==> config.mk <==
export PLATFORM = ihp-sg13g2
export DESIGN_NAME = player_hit_judge
export DESIGN_NICKNAME = d
export VERILOG_FILES = /design/src/rtl/player_hit_judge.sv
export SDC_FILE = /design/constraint.sdc
export NUM_CORES = 1
export LEC_CHECK = 0
export BUFFER_PORTS_ARGS = -buffer_cell sg13g2_buf_2
export CORE_ASPECT_RATIO = 1.1
export CORE_UTILIZATION = 55
export CTS_BUF_LIST = sg13g2_buf_4
export DETAILED_ROUTE_END_ITERATION = 12
export GPL_ROUTABILITY_DRIVEN = 0
export PLACE_DENSITY = 0.86
export SYNTH_ARGS = -nofsm -noshare
export SYNTH_HDL_FRONTEND = slang
export SYNTH_SLANG_ARGS = --single-unit
export TNS_END_PERCENT = 50
==> constraint.sdc <==
create_clock -name clk -period 2.4 [get_ports clk]
set_input_delay 0 -clock clk [delete_from_list [all_inputs] [get_ports clk]]
set_output_delay 0 -clock clk [all_outputs]
set_load 0.005 [all_outputs]
==> src/rtl/player_hit_judge.sv <==
// Player collision and damage stage: bullet/player overlap detection, boom handshake
// back to the bullet generator, lives bookkeeping, invulnerability blink window and game over.
module player_hit_judge #(
  parameter int LIVES         = 3,
  parameter int INVULN_FRAMES = 120,
  parameter int BLINK_SHIFT   = 3,
  parameter int PLAYER_W      = 46,
  parameter int PLAYER_H      = 40,
  parameter int BULLET_W      = 10,
  parameter int BULLET_H      = 40,
  parameter int Y_OFFSET      = 480,
  parameter int BOOM_TIMEOUT  = 1023
) (
  input  logic       clk,
  input  logic       rst,
  input  logic       frame_tick,
  input  logic       restart,
  input  logic [9:0] pl_x,
  input  logic [9:0] pl_y,
  input  logic [9:0] eb_x,
  input  logic [9:0] eb_y,
  input  logic       enemybullet_exist,
  output logic       boom,
  output logic       hit_pulse,
  output logic [2:0] lives,
  output logic       player_visible,
  output logic       invulnerable,
  output logic       game_over
);

  localparam int BOOM_CNT_W = $clog2(BOOM_TIMEOUT + 1);

  localparam logic [10:0]           PW       = 11'(PLAYER_W);
  localparam logic [10:0]           PH       = 11'(PLAYER_H);
  localparam logic [10:0]           BW       = 11'(BULLET_W);
  localparam logic [10:0]           BH       = 11'(BULLET_H);
  localparam logic [10:0]           YOFS     = 11'(Y_OFFSET);
  localparam logic [9:0]            EB_Y_MAX = 10'd960;
  localparam logic [2:0]            LIVES_INIT = 3'(LIVES);
  localparam logic [7:0]            INVULN_INIT = 8'(INVULN_FRAMES);
  localparam logic [BOOM_CNT_W-1:0] BOOM_LAST = BOOM_CNT_W'(BOOM_TIMEOUT - 1);

  typedef enum logic [1:0] {
    ALIVE,
    INVULN,
    DEAD
  } state_t;

  state_t                  state, state_next;
  logic [2:0]              lives_next;
  logic [7:0]              timer, timer_next;
  logic [BLINK_SHIFT:0]    blink_cnt, blink_next;
  logic                    boom_next;
  logic [BOOM_CNT_W-1:0]   boom_cnt, boom_cnt_next;
  logic                    hit;

  // Widened to 11 bits so a box near the right/bottom edge cannot wrap around.
  logic [10:0] pl_x_w, pl_y_w, eb_x_w, eb_y_w;
  logic        overlap;

  assign pl_x_w = {1'b0, pl_x};
  assign pl_y_w = {1'b0, pl_y};
  assign eb_x_w = {1'b0, eb_x};
  assign eb_y_w = {1'b0, eb_y};

  assign overlap = (eb_x_w < pl_x_w + PW)
                && (eb_x_w + BW > pl_x_w)
                && (eb_y_w < pl_y_w + YOFS + PH)
                && (eb_y_w + BH > pl_y_w + YOFS);

  assign hit = overlap && enemybullet_exist && (eb_y <= EB_Y_MAX)
            && (state == ALIVE) && !boom;

  // NOTE: every variable written here gets a default first, so no path can leave one
  // unassigned and infer a latch.
  always_comb begin
    state_next = state;
    lives_next = lives;
    timer_next = timer;
    blink_next = blink_cnt;
    unique case (state)
      ALIVE: begin
        if (hit) begin
          lives_next = lives - 3'd1;
          if (lives == 3'd1) begin
            state_next = DEAD;
          end else begin
            state_next = INVULN;
            timer_next = INVULN_INIT;
            blink_next = '0;
          end
        end
      end
      INVULN: begin
        if (frame_tick) begin
          if (timer == 8'd0) begin
            state_next = ALIVE;
          end else begin
            timer_next = timer - 8'd1;
            blink_next = blink_cnt + 1'b1;
          end
        end
      end
      DEAD: begin
        if (restart) begin
          state_next = ALIVE;
          lives_next = LIVES_INIT;
          timer_next = '0;
          blink_next = '0;
        end
      end
      default: state_next = ALIVE;
    endcase
  end

  // The boom handshake runs independently of the life FSM so a fatal hit still retires its bullet.
  always_comb begin
    boom_next     = boom;
    boom_cnt_next = boom_cnt;
    if (hit) begin
      boom_next     = 1'b1;
      boom_cnt_next = '0;
    end else if (boom) begin
      if (!enemybullet_exist || boom_cnt == BOOM_LAST) begin
        boom_next     = 1'b0;
        boom_cnt_next = '0;
      end else begin
        boom_cnt_next = boom_cnt + 1'b1;
      end
    end
  end

  // NOTE: sequential state uses non-blocking assignments so every register samples
  // the pre-edge values regardless of statement order.
  always_ff @(posedge clk or posedge rst) begin
    if (rst) begin
      state     <= ALIVE;
      lives     <= LIVES_INIT;
      timer     <= '0;
      blink_cnt <= '0;
      boom      <= 1'b0;
      boom_cnt  <= '0;
      hit_pulse <= 1'b0;
    end else begin
      state     <= state_next;
      lives     <= lives_next;
      timer     <= timer_next;
      blink_cnt <= blink_next;
      boom      <= boom_next;
      boom_cnt  <= boom_cnt_next;
      hit_pulse <= hit;
    end
  end

  always_comb begin
    player_visible = 1'b1;
    unique case (state)
      ALIVE:   player_visible = 1'b1;
      INVULN:  player_visible = ~blink_cnt[BLINK_SHIFT];
      DEAD:    player_visible = 1'b0;
      default: player_visible = 1'b1;
    endcase
  end

  assign invulnerable = (state == INVULN);
  assign game_over    = (state == DEAD);

endmodule

==> run metrics <==
count of inserted tapcells=0; antenna violation net count after detailed routing=0; number of warning messages in the yosys log=1; # setup viols final=0; total power draw=roughly 1.6 mW; Seq cells post-synth=29; time the final worst path needs with I/O delays and setup=between 1.5 and 2 ns; global-route total usage across every layer=0.08269; number of max-fanout violations in the final report=0; type of the worst min-delay path=in -> reg; postcts setup bufs=0; cell area after technology mapping=between 5000 and 6000 sq um; # resized after CTS=0; slew at the pin closest to its max-slew limit=around 0.39 ns; crit-path max FO=7; routed via count divided by cell count=between 6 and 7; starting density of the core=0.5732; storage element area=about 1400 sq um; CTS tree=built; final WL=between 10,000 and 15,000 microns; Syn Area/Cell=around 12 sq um; synth-to-layout area growth=6.916%; share of post-route cells with drive strength above 1=0.1243; Critical Path Sink Type=register; cell type of the slowest stage on the worst timing path=sg13g2_nand4_1; critical path's largest stage delay=a little under 0.4 ns; run status=finished clean; final cell area excluding filler cells=5975 sq um; ratio of final minimum period to clock period=0.7974; RSZ-0062 raised after global routing=false; diode insertion count for antenna repair=0; data required time of the critical path=~2.5 ns; number of global-route vias before repair=between 3k and 4k; clock tree root buffer cell=sg13g2_buf_4; synthesized instance count=about 460; GRT overflow=0; initial antenna violation count=0; Initial DRC Count=274; maximum frequency from static timing analysis=around 0.52 GHz; CTS Sinks=29; hold violation total from the final report=0; Filler Cell Count=~580; multi-input combinational cell area=3522 sq um; number of levels the H-tree was split into=3; Clock Skew=just under 0.005 ns; number of buffers and inverters on the critical path=1; net count after synthesis=between 500 and 600; CP cell instances=inv_1, nand4_1, or3_1, nor4_1, a21oi_1, a21oi_1, nand4_1, mux2_1, nand3_1; Worst-Skew Late Latency=~0.22 ns; # Max-Cap Violations=0; placed wire-length estimate after detailed placement=8750 microns; most frequent cells in the layout=sg13g2_buf_2, sg13g2_o21ai_1, sg13g2_inv_1; standard cell core area=9749 sq um; wire per inst=20.75 microns; number of core rows=27; startpoint-to-endpoint class of the critical path=reg -> reg; number of pins with negative max-slew slack in the final report=0; post-place instance area=5812 sq um; static leakage power=254.8 nW; wire length of the first global-routing pass=around 18,000 microns; r2r setup slk=~0.5 ns; die width=roughly 130 microns; IO Port Bufs=52; Most used DFF post-synth=sg13g2_dfrbpq_1; commonest non-fill, non-tap cell in the layout=sg13g2_buf_2; Chip Height=roughly 140 microns; vias after detailed routing=3,271; nature of the critical path startpoint=register; power per cell area=275.7 nW/um^2; CTS Buf Count=9; CTS clk-pin slew, worst paths=around 0.04 ns; peak supply drop=~0.0033 V; kind of cell adding the most delay to the critical path=simple AND/OR/NAND/NOR gates; Max transition margin=0.8448; first-pass iteration count of the detailed router=4; sum of negative setup slack=0 ns; total I/O pin count=53; part of the Yosys area used for sequential elements=0.2542; Die Footprint=roughly 18,000 sq um; Arr. time, crit path=~2.0 ns; count of different cell masters after synthesis=31; number of buffers on the longest clock path=2; largest net degree at the start of global routing=9; net count reported at finish=559; remaining routing DRC violations=0
==> power breakdown <==
| part | internal [mW] | switching [mW] |
|---|---|---|
| Clock | 0.140 | 0.115 |
| Sequential | 0.823 | 0.0743 |
| Combinational | 0.216 | 0.278 |
| Total | 1.18 | 0.467 |
==> logic make-up (layout without fill, tap and decap cells) <==
| logic type | after synthesis | after routing | synth area share |
|---|---|---|---|
| buf+inv | 75 | 129 | 0.1156 |
| simple gates | 212 | 212 | 0.3419 |
| mux | 7 | 7 | 0.02273 |
| compound gates | 123 | 123 | 0.2265 |
| flops | 29 | 29 | 0.2542 |
| xor+xnor | 15 | 15 | 0.03897 |
==> flip-flops by register name (all words and copies together), names as in the netlist <==
signal	flops
blink_cnt	4
boom	1
boom_cnt	10
hit_pulse	1
lives	3
state	2
timer	8
==> cell type report <==
class / count / share of cell area
Clock buffer: 9 / 0.02186
Clock inverter: 3 / 0.002733
Inverter: 39 / 0.03583
Multi-Input combinational cell: 357 / 0.5894
Sequential cell: 29 / 0.2378
Timing Repair Buffer: 78 / 0.1124
==> worst min-delay path: cells and delay by family <==
| kind | cells | cell delay, ns |
|---|---|---|
| buffers and inverters | 1 | 0.08 |
| AND/OR/NAND/NOR | 1 | 0.08 |
| AO/OA/AOI/OAI | 1 | 0.07 |
==> final timing paths <==
kind | to | cells past startpoint | from
worst max-delay path | lives[1] | 9 | boom
worst min-delay path | state[0] | 3 | frame_tick
worst max register to register | lives[1] | 9 | boom
worst min register to register | timer[7] | 2 | timer[7]
max in group asynchronous | boom | 4 | rst
min in group asynchronous | boom_cnt[5] | 2 | rst
==> cell usage after synthesis (7+ instances only) <==
cell type	count	area share
sg13g2_a21o_1	8	0.018
sg13g2_a21oi_1	38	0.062
sg13g2_a221oi_1	17	0.044
sg13g2_a22oi_1	16	0.031
sg13g2_and2_1	20	0.032
sg13g2_buf_1	18	0.023
sg13g2_buf_4	8	0.021
sg13g2_dfrbpq_1	29	0.25
sg13g2_inv_1	38	0.037
sg13g2_mux2_1	7	0.023
sg13g2_nand2_1	31	0.040
sg13g2_nand2b_1	17	0.028
sg13g2_nand3_1	23	0.037
sg13g2_nand4_1	13	0.025
sg13g2_nor2_1	39	0.051
sg13g2_nor2b_1	22	0.036
sg13g2_nor3_1	10	0.016
sg13g2_nor4_1	9	0.018
sg13g2_o21ai_1	44	0.071
sg13g2_or2_1	9	0.015
sg13g2_xnor2_1	9	0.023
==> through the flow <==
| step | utilization | hold WS (ns) | cells | worst slack, ns |
|---|---|---|---|---|
| 4_1_cts | 0.6129 | 0.03494 | 515 | 0.5189 |
| 6_report | 0.6129 | 0.04713 | 515 | 0.4862 |
| 3_5_place_dp | 0.5961 | 0.2253 | 502 | 0.4764 |
| 5_1_grt | 0.6129 | 0.05098 | 515 | 0.3098 |
| 2_1_floorplan | - | 0.1300 | 461 | 0.8624 |
| 3_3_place_gp | 0.5961 | 0.2235 | 502 | 0.5478 |
==> metal layers <==
layer   global-route usage  wire length [microns]
Metal5                   0                      0
Metal3              0.1102                   4135
Metal2              0.2379                   6172
Metal4            0.001305                    379
==> repair_timing <==
| item | CTS | global route |
|---|---|---|
| hold buffers | 1 | 0 |
| endpoints found under the setup margin | 0 | 0 |
| hold endpoints to repair | 1 | 0 |
Power figures use the tool's default switching activity.
